## src/rtl/wb_stage.sv

```systemverilog
// wb_stage: writeback pipeline register, commit-once register file and retire counter.
// Latency: a captured result drives fwd_* after one edge and is readable from the file after two.
// Backpressure: stall holds the WB entry (it still commits once); flush drops an uncommitted entry.
// Ports: clk/rst (sync, active-high); stall, flush; in_valid, RegwBoolean, Rd, FinalResult from MEM;
//        ra1/ra2 -> rd1/rd2 combinational decode reads; fwd_valid/fwd_rd/fwd_data forwarding source;
//        retire_count = committed valid entries (wraps mod 2**32).
// Optional feature macro: WB_READ_BYPASS_EN (write-through of the committing entry onto rd1/rd2).
module wb_stage #(
  parameter int DW       = 32,
  parameter int AW       = 4,
  parameter int ZERO_REG = 1
) (
  input  logic          clk,
  input  logic          rst,
  input  logic          stall,
  input  logic          flush,
  input  logic          in_valid,
  input  logic          RegwBoolean,
  input  logic [AW-1:0] Rd,
  input  logic [DW-1:0] FinalResult,
  input  logic [AW-1:0] ra1,
  input  logic [AW-1:0] ra2,
  output logic [DW-1:0] rd1,
  output logic [DW-1:0] rd2,
  output logic          fwd_valid,
  output logic [AW-1:0] fwd_rd,
  output logic [DW-1:0] fwd_data,
  output logic [31:0]   retire_count
);

  localparam int NREG = 2 ** AW;

  logic          wb_valid;
  logic          wb_regw;
  logic [AW-1:0] wb_rd;
  logic [DW-1:0] wb_data;
  logic          committed;
  logic [31:0]   retire_cnt;
  logic [DW-1:0] regfile [NREG];

  logic commit;
  logic wr_en;

  // An entry commits in its first resident cycle; flush in that cycle cancels it.
  // rst is handled by priority inside the sequential blocks.
  assign commit = wb_valid & ~committed & ~flush;
  assign wr_en  = commit & wb_regw & ~((ZERO_REG != 0) && (wb_rd == '0));

  // WB pipeline register: rst > flush > stall > capture.
  always_ff @(posedge clk) begin
    if (rst) begin
      wb_valid  <= 1'b0;
      wb_regw   <= 1'b0;
      wb_rd     <= '0;
      wb_data   <= '0;
      committed <= 1'b0;
    end else if (flush) begin
      wb_valid  <= 1'b0;
      committed <= 1'b0;
    end else if (stall) begin
      // Held entry remembers it has already been written/counted.
      if (commit) committed <= 1'b1;
    end else begin
      wb_valid  <= in_valid;
      wb_regw   <= RegwBoolean;
      wb_rd     <= Rd;
      wb_data   <= FinalResult;
      committed <= 1'b0;
    end
  end

  always_ff @(posedge clk) begin
    if (rst) begin
      retire_cnt <= '0;
    end else if (commit) begin
      retire_cnt <= retire_cnt + 32'd1;
    end
  end

  always_ff @(posedge clk) begin
    if (rst) begin
      for (int i = 0; i < NREG; i++) regfile[i] <= '0;
    end else if (wr_en) begin
      regfile[wb_rd] <= wb_data;
    end
  end

  always_comb begin
    rd1 = regfile[ra1];
    rd2 = regfile[ra2];
`ifdef WB_READ_BYPASS_EN
    // Write-through: the value being committed this cycle is returned immediately.
    if (wr_en && (ra1 == wb_rd)) rd1 = wb_data;
    if (wr_en && (ra2 == wb_rd)) rd2 = wb_data;
`else
    // No write-through: the hazard unit forwards from fwd_* for this cycle.
`endif
    if ((ZERO_REG != 0) && (ra1 == '0)) rd1 = '0;
    if ((ZERO_REG != 0) && (ra2 == '0)) rd2 = '0;
  end

  assign fwd_valid    = wb_valid & wb_regw;
  assign fwd_rd       = wb_rd;
  assign fwd_data     = wb_data;
  assign retire_count = retire_cnt;

endmodule
```

## config.mk

```make
export PLATFORM = ihp-sg13g2
export DESIGN_NAME = wb_stage
export DESIGN_NICKNAME = d
export VERILOG_FILES = /design/src/rtl/wb_stage.sv
export SDC_FILE = /design/constraint.sdc
export NUM_CORES = 1
export LEC_CHECK = 0
export BUFFER_PORTS_ARGS = -buffer_cell sg13g2_buf_4
export CORE_ASPECT_RATIO = 1.2
export CORE_UTILIZATION = 56
export CTS_BUF_LIST = sg13g2_buf_8 sg13g2_buf_16
export CTS_CLUSTER_SIZE = 4
export DETAILED_ROUTE_END_ITERATION = 10
export PLACE_DENSITY = 0.81
export SKIP_CTS_REPAIR_TIMING = 1
export SLEW_MARGIN = 20
export SYNTH_ARGS = -nofsm -noshare
export SYNTH_HDL_FRONTEND = slang
export SYNTH_SLANG_ARGS = --single-unit
```

## constraint.sdc

```tcl
create_clock -name clk -period 1.5 [get_ports clk]
set_clock_uncertainty 0.1 [all_clocks]
set_input_delay 0.15 -clock clk [delete_from_list [all_inputs] [get_ports clk]]
set_output_delay 0.15 -clock clk [all_outputs]
set_load 0.005 [all_outputs]
```

==> results of run 1 <==
==> state kept, by name (all words and copies together), names as in the netlist <==
register / count
wb_valid: 1
wb_regw: 1
fwd_rd: 4
regfile: 480
retire_count: 32
fwd_data: 32
committed: 1
==> power by group <==
group | internal (mW) | switching, mW
Combinational | 1.31 | 1.10
Sequential | 20.0 | 0.0712
Clock | 19.0 | 7.05
Total | 40.4 | 8.22
==> through the flow <==
step	total power, mW	cells
floorplan	21.6	3769
detailed placement	22.3	4159
CTS	47.9	4357
global placement	22.3	4159
finish	48.6	4527
global route	49.2	4527
==> worst register-to-register path, stage by stage, from the launching register on <==
cell and delay, ns:
dfrbpq_2 0.20, buf_1 0.08, buf_1 0.07, buf_1 0.07, buf_1 0.07, buf_1 0.07
buf_1 0.06, buf_1 0.06, buf_1 0.06, buf_1 0.07, buf_1 0.08, buf_1 0.07
buf_1 0.07, buf_1 0.09, buf_1 0.07, buf_1 0.07, nand2b_1 0.08, o21ai_1 0.11
==> layer usage <==
metal	share of wire (%)	vias up	routed length [um]	track usage, %
Metal1	-	13900	-	-
Metal2	46	15400	81800	37.6
Metal3	39	3148	68400	21.9
Metal4	15	75	26000	1.03
Metal5	0.50	-	888	0.0164
==> worst max path at each step <==
stage	end	startpoint	slack [ns]	cells after the start
floorplan	rd2[0]	ra2[2]	0.15	6
global placement	regfile[2][21]	rst	-0.11	10
detailed placement	regfile[2][30]	rst	-0.11	9
CTS	rd1[15]	regfile[15][15]	-0.16	6
global route	rd1[14]	regfile[15][14]	-0.27	6
finish	regfile[1][7]	regfile[1][7]	-0.18	17
==> cells by family (layout without fill, tap and decap cells) <==
family	after synthesis	count (layout)
and+or+nand+nor	1261	1261
AOI/OAI and AO/OA	688	688
DFF	551	551
buffers and inverters	372	1130
muxes	323	323
xor gates and xnor gates	23	23
other	1	551
==> cells in the final DEF, fill, tap and decap left out, types with 5 or more instances in the layout <==
cell           instances
buf_16               219
a221oi_1              31
a21o_2                 8
dfrbpq_1             407
inv_1                 10
o21ai_1              520
xnor2_1                8
buf_2                 96
nand2_2               33
dfrbpq_2             144
nand4_1               13
nor3_1                30
a21oi_1               53
nor2b_2                5
mux2_1               129
nor2b_1               37
buf_4                222
buf_1                408
xor2_1                15
a21o_1                23
nor2_1                49
nor4_2                 5
tiehi                551
a22oi_1               48
nand2_1              557
nand2b_1             482
buf_8                134
a21oi_2                5
nor3_2                22
mux4_1               192
nand3_1                7
dlygate4sd3_1         41
==> area by class of cell <==
cell class / count / area [sq um]
inverter: 9 / 49.0
timing repair buffer: 923 / 11900
clock inverter: 1 / 5.44
fill: 3212 / 21600
clock buffer: 197 / 8940
multi-input combinational: 2295 / 27400
sequential: 551 / 27300
tie: 551 / 4000
==> run summary, run 1 <==
Tapcells - 0
Root Driver - buf_16
WL final - 177000 um
DP Worst Slack - -0.105 ns
# IOs - 183
Number of global-route vias before repair - 27800
Final worst slack - -0.181 ns
CP delay by family, top - buffers and inverters
Iteration-0 DRC Markers - 3833
Final setup viols - 120
Slowest CP cell - dfrbpq_2
R2R Setup Slk - -0.18 ns
Rel. slew slack - 85.7%
Failing checks - fanout limit, setup timing
Hold Path End - retire_count[1]
CTS Sinks - 551
RSZ-0062 raised after global routing - true
Area leader, netlist - dfrbpq_1
DRT antenna net count - 0
Worst Hold Launch - rst
Syn. warnings - 1
CP peak stage delay - 0.20 ns
Reg2reg end - regfile[1][7]
Most numerous cell in the Yosys netlist - nand2_1
Max Fclk - 0.595 GHz
Slew Limit Fails - 0
Row Count - 92
Die area - 126000 sq um
CTS buffer count - 187
HPWL after DPL - 97800 um
CTS clk-pin slew, worst paths - 0.02 ns
Routed length per instance - 39.1 um
Buf/Inv on CP - 15
Top cells by count, synth - nand2_1 (590), dfrbpq_1 (551), o21ai_1 (520), nand2b_1 (484), buf_1 (209)
Vias - 32500
Post-synthesis xor/xnor area fraction - 0.585%
Starting density of the core - 56.4%
Post-Route Utilization - 78.6%
Hold depth - 4
Largest net degree at the start of global routing - 17
Core Box Area - 101000 sq um
GRT Total Usage - 14.7%
Setup crit end kind - flip-flop
Final GP Congestion - 0.531
Die H - 385 um
Max-cap violations - 0
CTS max path bufs - 4
Global-route wire length before repair - 215000 um
Max-fanout violation count - 1
Vias per inst - 7.19
H-tree Lvls - 5
Synth Instances - 3219
Worst ir drop on vdd - 0.0480 V
Post-synth top flop - dfrbpq_1
Compound-Gate Fraction of Synth Area - 11.6%
Simple-gate share of the synthesized area - 18.2%
CP max FO - 3
Initial antenna violation count - 0
Final hold violations - 0
Clk Latency, worst-skew pair - 0.40 ns
Sequential fraction of the synthesis area - 47.3%
Crit share post-route - 112%
Largest cells by area after synthesis - dfrbpq_1 (47%), mux4_1 (13%), o21ai_1 (8.3%)
DP Area - 67400 sq um
Post-Layout Inst Area - 79500 sq um
Mux cell area share after synthesis - 17.0%
Fin Setup TNS - -4.38 ns
Reg2reg start - regfile[1][7]
Post-synthesis area per instance - 17.7 sq um
Synth cell types - 33
Pleak - 2230 nW
Hold WC Path Type - input port to flip-flop
Worst Path Arrival - 1.85 ns
Share of cells above drive strength 1 - 19.9%
Status - finished with violations
Area Overhead vs Synth - 39.3%
Area share of the largest cell type after synthesis - 47.3%
Worst Path Required - 1.67 ns
# port buffers - 182
CP Launch Type - flip-flop
Largest family of logic cells by synthesized area - simple AND/OR/NAND/NOR gates
# diodes - 0
Kind of critical path - flip-flop to flip-flop
Slew at the pin with the worst max-slew slack - 0.360 ns
CTS tree - built
CP Cell Sequence - buf_1, buf_1, buf_1, buf_1, buf_1, buf_1, buf_1, buf_1, buf_1, buf_1, buf_1, buf_1, buf_1, buf_1, buf_1, nand2b_1, o21ai_1
Post-Syn Area - 57100 sq um
Fin nets - 4568
Tmin final - 1.68 ns
Power Dens Cells - 611 nW/um^2
Flops & latches, synth - 551
Die W - 326 um
Most used cell, CP - buf_1
DRC - 0
R2R cell count - 17
Final hold slack - 0.0640 ns
Total iterations of the first detailed-routing run - 5
GRT Residual Overflow - 0
Note: power is estimated with default switching activity, not from simulation.
==> run 2, diff against run 1 <==
--- a/config.mk
+++ b/config.mk
@@ -7,13 +7,13 @@
 export LEC_CHECK = 0
 export BUFFER_PORTS_ARGS = -buffer_cell sg13g2_buf_4
 export CORE_ASPECT_RATIO = 1.2
-export CORE_UTILIZATION = 56
+export CORE_UTILIZATION = 55
 export CTS_BUF_LIST = sg13g2_buf_8 sg13g2_buf_16
 export CTS_CLUSTER_SIZE = 4
 export DETAILED_ROUTE_END_ITERATION = 10
-export PLACE_DENSITY = 0.81
+export PLACE_DENSITY = 0.83
 export SKIP_CTS_REPAIR_TIMING = 1
-export SLEW_MARGIN = 20
+export SLEW_MARGIN = 40
 export SYNTH_ARGS = -nofsm -noshare
 export SYNTH_HDL_FRONTEND = slang
 export SYNTH_SLANG_ARGS = --single-unit
==> constraint.sdc (replaced) <==
create_clock -name clk -period 1.4 [get_ports clk]
set_clock_uncertainty 0.1 [all_clocks]
set_input_delay 0.14 -clock clk [delete_from_list [all_inputs] [get_ports clk]]
set_output_delay 0.14 -clock clk [all_outputs]
set_load 0.005 [all_outputs]
==> run summary, run 2 (synthesis results as in run 1) <==
# port buffers - 182 (unchanged)
Most common cell after layout, fill and taps aside - tiehi (was nand2_1)
End of the critical path - rd1[10] (was regfile[1][7])
Wl on Metal2 - 93300 um (was 81800 um)
Final GP Congestion - 0.527 (was 0.531)
Multi-input logic area - 28400 sq um (was 27400 sq um)
Failing checks - fanout limit, setup timing (unchanged)
CP Launch Point - regfile[3][10] (was regfile[1][7])
WL final - 224000 um (was 177000 um)
Most flop-heavy register - regfile (unchanged)
Hold WC Path Type - input port to flip-flop (unchanged)
Core Box Area - 102000 sq um (was 101000 sq um)
Total iterations of the first detailed-routing run - 5 (unchanged)
Fin nets - 4690 (was 4568)
Power Dens Cells - 618 nW/um^2 (was 611 nW/um^2)
Root Driver - buf_16 (unchanged)
Worst Path Required - 1.16 ns (was 1.67 ns)
DR WL Metal3 - 85500 um (was 68400 um)
Crit share post-route - 126%
GRT Total Usage - 16.3% (was 14.7%)
CTS Sinks - 551 (unchanged)
H-tree Lvls - 5 (unchanged)
Row Count - 92 (unchanged)
HPWL after DPL - 101000 um (was 97800 um)
Tmin final - 1.77 ns
Slew at the pin with the worst max-slew slack - 0.384 ns (was 0.360 ns)
Final hold violations - 0 (unchanged)
Clock power frac - 53.9% (was 53.7%)
Clk Latency, worst-skew pair - 0.40 ns (about the same)
Share of cells above drive strength 1 - 27.6% (was 19.9%)
Iteration-0 DRC Markers - 5562 (was 3833)
CTS buffer count - 187 (unchanged)
Largest net degree at the start of global routing - 17 (unchanged)
Die H - 388 um (was 385 um)
Vias per inst - 7.90 (was 7.19)
# IOs - 183 (unchanged)
Number of global-route vias before repair - 30000 (was 27800)
Slew Limit Fails - 0 (unchanged)
DP Worst Slack - -0.295 ns (was -0.105 ns)
Net Sw Power - 9.59 mW (was 8.22 mW)
Reg2reg end - regfile[7][13] (was regfile[1][7])
Starting density of the core - 55.9% (was 56.4%)
Final worst slack - -0.367 ns (was -0.181 ns)
Final hold slack - 0.0782 ns (was 0.0640 ns)
DRT antenna net count - 0 (unchanged)
GRT Residual Overflow - 0 (unchanged)
# diodes - 0 (unchanged)
CTS clk-pin slew, worst paths - 0.02 ns (about the same)
Max Fclk - 0.566 GHz
Sw frac - 18.1% (was 16.9%)
Gate power share - 5.4% (was 5.0%)
CP Launch Type - flip-flop (unchanged)
Post-Layout Inst Area - 85600 sq um (was 79500 sq um)
R2R cell count - 11 (was 17)
Reg2reg start - wb_valid (was regfile[1][7])
CTS tree - built (unchanged)
CP max FO - 2 (was 3)
Pint - 43.3 mW (was 40.4 mW)
Max-fanout violation count - 1 (unchanged)
Routed length per instance - 48.1 um (was 39.1 um)
R2R Setup Slk - -0.25 ns (was -0.18 ns)
Sequential Power Share - 40.7% (was 41.3%)
Most frequent cells in the layout - tiehi (551), o21ai_1 (520), nand2b_1 (480) (was nand2_1 (557), tiehi (551), o21ai_1 (520))
Flip-flop count of the largest register after layout - 480 (unchanged)
Global-route wire length before repair - 241000 um (was 215000 um)
Status - finished with violations (unchanged)
Area Overhead vs Synth - 49.9% (was 39.3%)
Final setup viols - 491 (was 120)
Max-cap violations - 0 (unchanged)
Kind of critical path - flip-flop to output port (was flip-flop to flip-flop)
Pleak - 2200 nW (was 2230 nW)
Initial antenna violation count - 0 (unchanged)
Fin cells - 4649 (was 4527)
DRC - 0 (unchanged)
DP Area - 68800 sq um (was 67400 sq um)
Tapcells - 0 (unchanged)
Rel. slew slack - 84.7% (was 85.7%)
Vias - 36700 (was 32500)
# fillers - 2338 (was 3212)
Setup crit end kind - output port (was flip-flop)
Die area - 128000 sq um (was 126000 sq um)
Worst Path Arrival - 1.53 ns (was 1.85 ns)
RSZ-0062 raised after global routing - true (unchanged)
Worst ir drop on vdd - 0.0216 V (was 0.0480 V)
Reg area - 27300 sq um (about the same)
Die W - 329 um (was 326 um)
Dpl cells - 4193 (was 4159)
Metal4 routed WL - 42900 um (was 26000 um)
CTS max path bufs - 4 (unchanged)
[run 2: cell count changes in the layout (fill, tap and decap cells not counted), sizes merged]
| cell | change |
|---|---|
| buf | +120 |
| dlygate4sd3 | +2 |
[run 2: critical path: stages (launching register included)]
cell and delay (ns):
dfrbpq_2 0.19, mux2_1 0.11, a22oi_1 0.11, nor2_2 0.12, a21oi_2 0.05, o21ai_1 0.30
buf_2 0.17, buf_8 0.07
[run 2: worst min path at each step]
stage	startpoint	to	slack [ns]	cells past startpoint
final	rst	fwd_data[20]	0.08	4
after global routing	rst	wb_regw	0.03	4
after CTS	flush	wb_valid	-0.25	2
after detailed placement	wb_regw	wb_regw	0.19	2
after global placement	wb_regw	wb_regw	0.19	2
after floorplan	stall	committed	0.14	2
[run 2: final cells by class]
| cell class | instances | area share, % |
|---|---|---|
| timing repair buffer | 1045 | 19.7 |
| multi-input combinational | 2295 | 33.2 |
| inverter | 9 | 0.0572 |
| clock inverter | 1 | 0.00636 |
| sequential | 551 | 31.9 |
| tie | 551 | 4.67 |
| clock buffer | 197 | 10.4 |
[run 2: power groups by stage]
stage          sequential, mW  clock [mW]  combinational, mW
6_report                 21.5        28.5               2.84
4_1_cts                  21.5        27.6               2.41
3_5_place_dp             21.6           0               2.36
3_3_place_gp             21.6           0               2.34
2_1_floorplan            21.6           0               1.60
5_1_grt                  21.5        28.9               2.90
[run 2: routing by layer]
metal   share of wire [%]  vias to the layer above  GRT usage [%]
Metal5               0.79                        -        0.00810
Metal2                 42                    17600           41.3
Metal3                 38                     4800           23.5
Metal1                  -                    14100              -
Metal4                 19                      202           2.45
[run 2: stage by stage]
step                util (%)  TNS (ns)  power (mW)
detailed placement      67.3     -7.29        24.0
CTS                     76.1    -40.37        51.5
global route            83.8    -78.99        53.4
finish                  83.8    -48.13        52.9
global placement        67.3     -2.56        24.0
floorplan                  -         0        23.2
==> run 3, diff against run 2 <==
--- a/config.mk
+++ b/config.mk
@@ -8,10 +8,9 @@
 export BUFFER_PORTS_ARGS = -buffer_cell sg13g2_buf_4
 export CORE_ASPECT_RATIO = 1.2
 export CORE_UTILIZATION = 55
-export CTS_BUF_LIST = sg13g2_buf_8 sg13g2_buf_16
 export CTS_CLUSTER_SIZE = 4
 export DETAILED_ROUTE_END_ITERATION = 10
-export PLACE_DENSITY = 0.83
+export PLACE_DENSITY = 0.87
 export SKIP_CTS_REPAIR_TIMING = 1
 export SLEW_MARGIN = 40
 export SYNTH_ARGS = -nofsm -noshare
==> run summary, run 3 (synthesis results as in run 1) <==
Fin Setup TNS - -169.25 ns (was -48.13 ns)
# IOs - 183 (unchanged)
Failing checks - fanout limit, setup timing (unchanged)
Total iterations of the first detailed-routing run - 7 (was 5)
H-tree Lvls - 5 (unchanged)
Setup crit end kind - flip-flop (was output port)
# fillers - 1911 (was 2338)
DP Worst Slack - -0.294 ns (was -0.295 ns)
Worst Path Required - 1.52 ns (was 1.16 ns)
RSZ-0062 raised after global routing - true (unchanged)
Worst Path Arrival - 2.03 ns (was 1.53 ns)
Flip-flop count of the largest register after layout - 480 (unchanged)
# diodes - 0 (unchanged)
DRC - 0 (unchanged)
Die W - 329 um (unchanged)
# port buffers - 182 (unchanged)
Fin nets - 4756 (was 4690)
Slew Limit Fails - 0 (unchanged)
Slew at the pin with the worst max-slew slack - 0.401 ns (was 0.384 ns)
CTS max path bufs - 4 (unchanged)
Global-route wire length before repair - 262000 um (was 241000 um)
Kind of critical path - flip-flop to flip-flop (was flip-flop to output port)
Core Box Area - 102000 sq um (unchanged)
WL final - 262000 um (was 224000 um)
Tmin final - 1.91 ns (was 1.77 ns)
Power Dens Cells - 605 nW/um^2 (was 618 nW/um^2)
Final GP Congestion - 0.532 (was 0.527)
Vias - 39400 (was 36700)
Pint - 43.3 mW (about the same)
CP max FO - 8 (was 2)
Tapcells - 0 (unchanged)
Number of global-route vias before repair - 31400 (was 30000)
Status - finished with violations (unchanged)
DRT antenna net count - 0 (unchanged)
Final hold violations - 0 (unchanged)
Row Count - 92 (unchanged)
Final setup viols - 570 (was 491)
Iteration-0 DRC Markers - 6862 (was 5562)
Area Overhead vs Synth - 55.0% (was 49.9%)
Share of cells above drive strength 1 - 32.8% (was 27.6%)
Die area - 128000 sq um (unchanged)
Vias per inst - 8.36 (was 7.90)
Max-cap violations - 0 (unchanged)
Rel. slew slack - 84.0% (was 84.7%)
Sw frac - 19.1% (was 18.1%)
Most flop-heavy register - regfile (unchanged)
Starting density of the core - 55.9% (unchanged)
Clock power frac - 54.2% (was 53.9%)
Gate power share - 5.5% (was 5.4%)
CTS clk-pin slew, worst paths - 0.02 ns (about the same)
Initial antenna violation count - 0 (unchanged)
HPWL after DPL - 99800 um (was 101000 um)
Largest net degree at the start of global routing - 17 (unchanged)
GRT Residual Overflow - 0 (unchanged)
GRT Total Usage - 17.9% (was 16.3%)
Max Fclk - 0.524 GHz (was 0.566 GHz)
Hold WC Path Type - input port to flip-flop (unchanged)
CTS buffer count - 187 (unchanged)
CTS Sinks - 551 (unchanged)
Die H - 388 um (unchanged)
Sequential Power Share - 40.2% (was 40.7%)
Most frequent cells in the layout - tiehi (551), o21ai_1 (520), nand2b_1 (481) (was tiehi (551), o21ai_1 (520), nand2b_1 (480))
Root Driver - buf_16 (unchanged)
Crit share post-route - 136% (was 126%)
Routed length per instance - 55.5 um (was 48.1 um)
Most common cell after layout, fill and taps aside - tiehi (unchanged)
CTS tree - built (unchanged)
CP Launch Type - flip-flop (unchanged)
R2R Setup Slk - -0.51 ns (was -0.25 ns)
Worst ir drop on vdd - 0.0299 V (was 0.0216 V)
Final worst slack - -0.507 ns (was -0.367 ns)
Net Sw Power - 10.2 mW (was 9.59 mW)
Max-fanout violation count - 1 (unchanged)
Clk Latency, worst-skew pair - 0.41 ns (was 0.40 ns)
Pleak - 2140 nW (was 2200 nW)
## run 3: changes by cell type in the layout (fill, tap and decap cells not counted), sizes merged
| cell | before | now |
|---|---|---|
| buf | 1199 | 1266 |
| dlygate4sd3 | 43 | 42 |
## run 3: critical path, cell delays in order, from the launching register on
cell	delay, ns
dfrbpq_2	0.21
nor3_2	0.13
buf_1	0.13
nand3_1	0.16
buf_8	0.15
buf_1	0.09
nor4_2	0.12
buf_2	0.15
buf_8	0.11
buf_16	0.09
buf_16	0.08
nand2_2	0.06
o21ai_1	0.13
## run 3: worst paths after layout
path,from,to,depth (start not counted)
worst max register to register,committed,regfile[4][20],12
worst max-delay path,committed,regfile[4][20],12
worst min register to register,wb_regw,wb_regw,2
worst min-delay path,flush,wb_regw,4
## run 3: final cells by class
type	count	area, sq um	share of cell area [%]
tie cells	551	4000	4.52
clock buffers	197	8940	10.1
repair buffers	1111	19000	21.5
multi-input cells	2295	29000	32.8
flip-flops and latches	551	27400	31.0
inverters	9	49.0	0.0554
clock inverters	1	5.44	0.00615
## run 3: per-stage QoR
| step | instances | hold slack [ns] | power, mW | area (sq um) | utilization [%] |
|---|---|---|---|---|---|
| 2_1_floorplan | 3769 | 0.143 | 23.2 | 61100 | - |
| 3_3_place_gp | 4199 | 0.187 | 23.9 | 68300 | 66.9 |
| 3_5_place_dp | 4200 | 0.191 | 24.0 | 68300 | 66.9 |
| 4_1_cts | 4398 | -0.252 | 51.6 | 77300 | 75.6 |
| 5_1_grt | 4715 | 0.0462 | 53.8 | 88500 | 86.6 |
| 6_report | 4715 | 0.0838 | 53.5 | 88500 | 86.6 |
## run 3: power groups by stage
stage | Clock (mW) | Combinational (mW) | Sequential, mW
floorplan | 0 | 1.60 | 21.6
global placement | 0 | 2.30 | 21.6
detailed placement | 0 | 2.33 | 21.6
CTS | 27.7 | 2.41 | 21.5
global route | 29.2 | 2.99 | 21.5
finish | 29.0 | 2.96 | 21.5
## run 3: metal layers
layer | up-vias | routed length (um) | GRT usage [%]
Metal1 | 14200 | - | -
Metal2 | 18500 | 101000 | 45.2
Metal3 | 6163 | 96600 | 24.5
Metal4 | 480 | 61500 | 4.45
Metal5 | - | 3050 | 0.0648
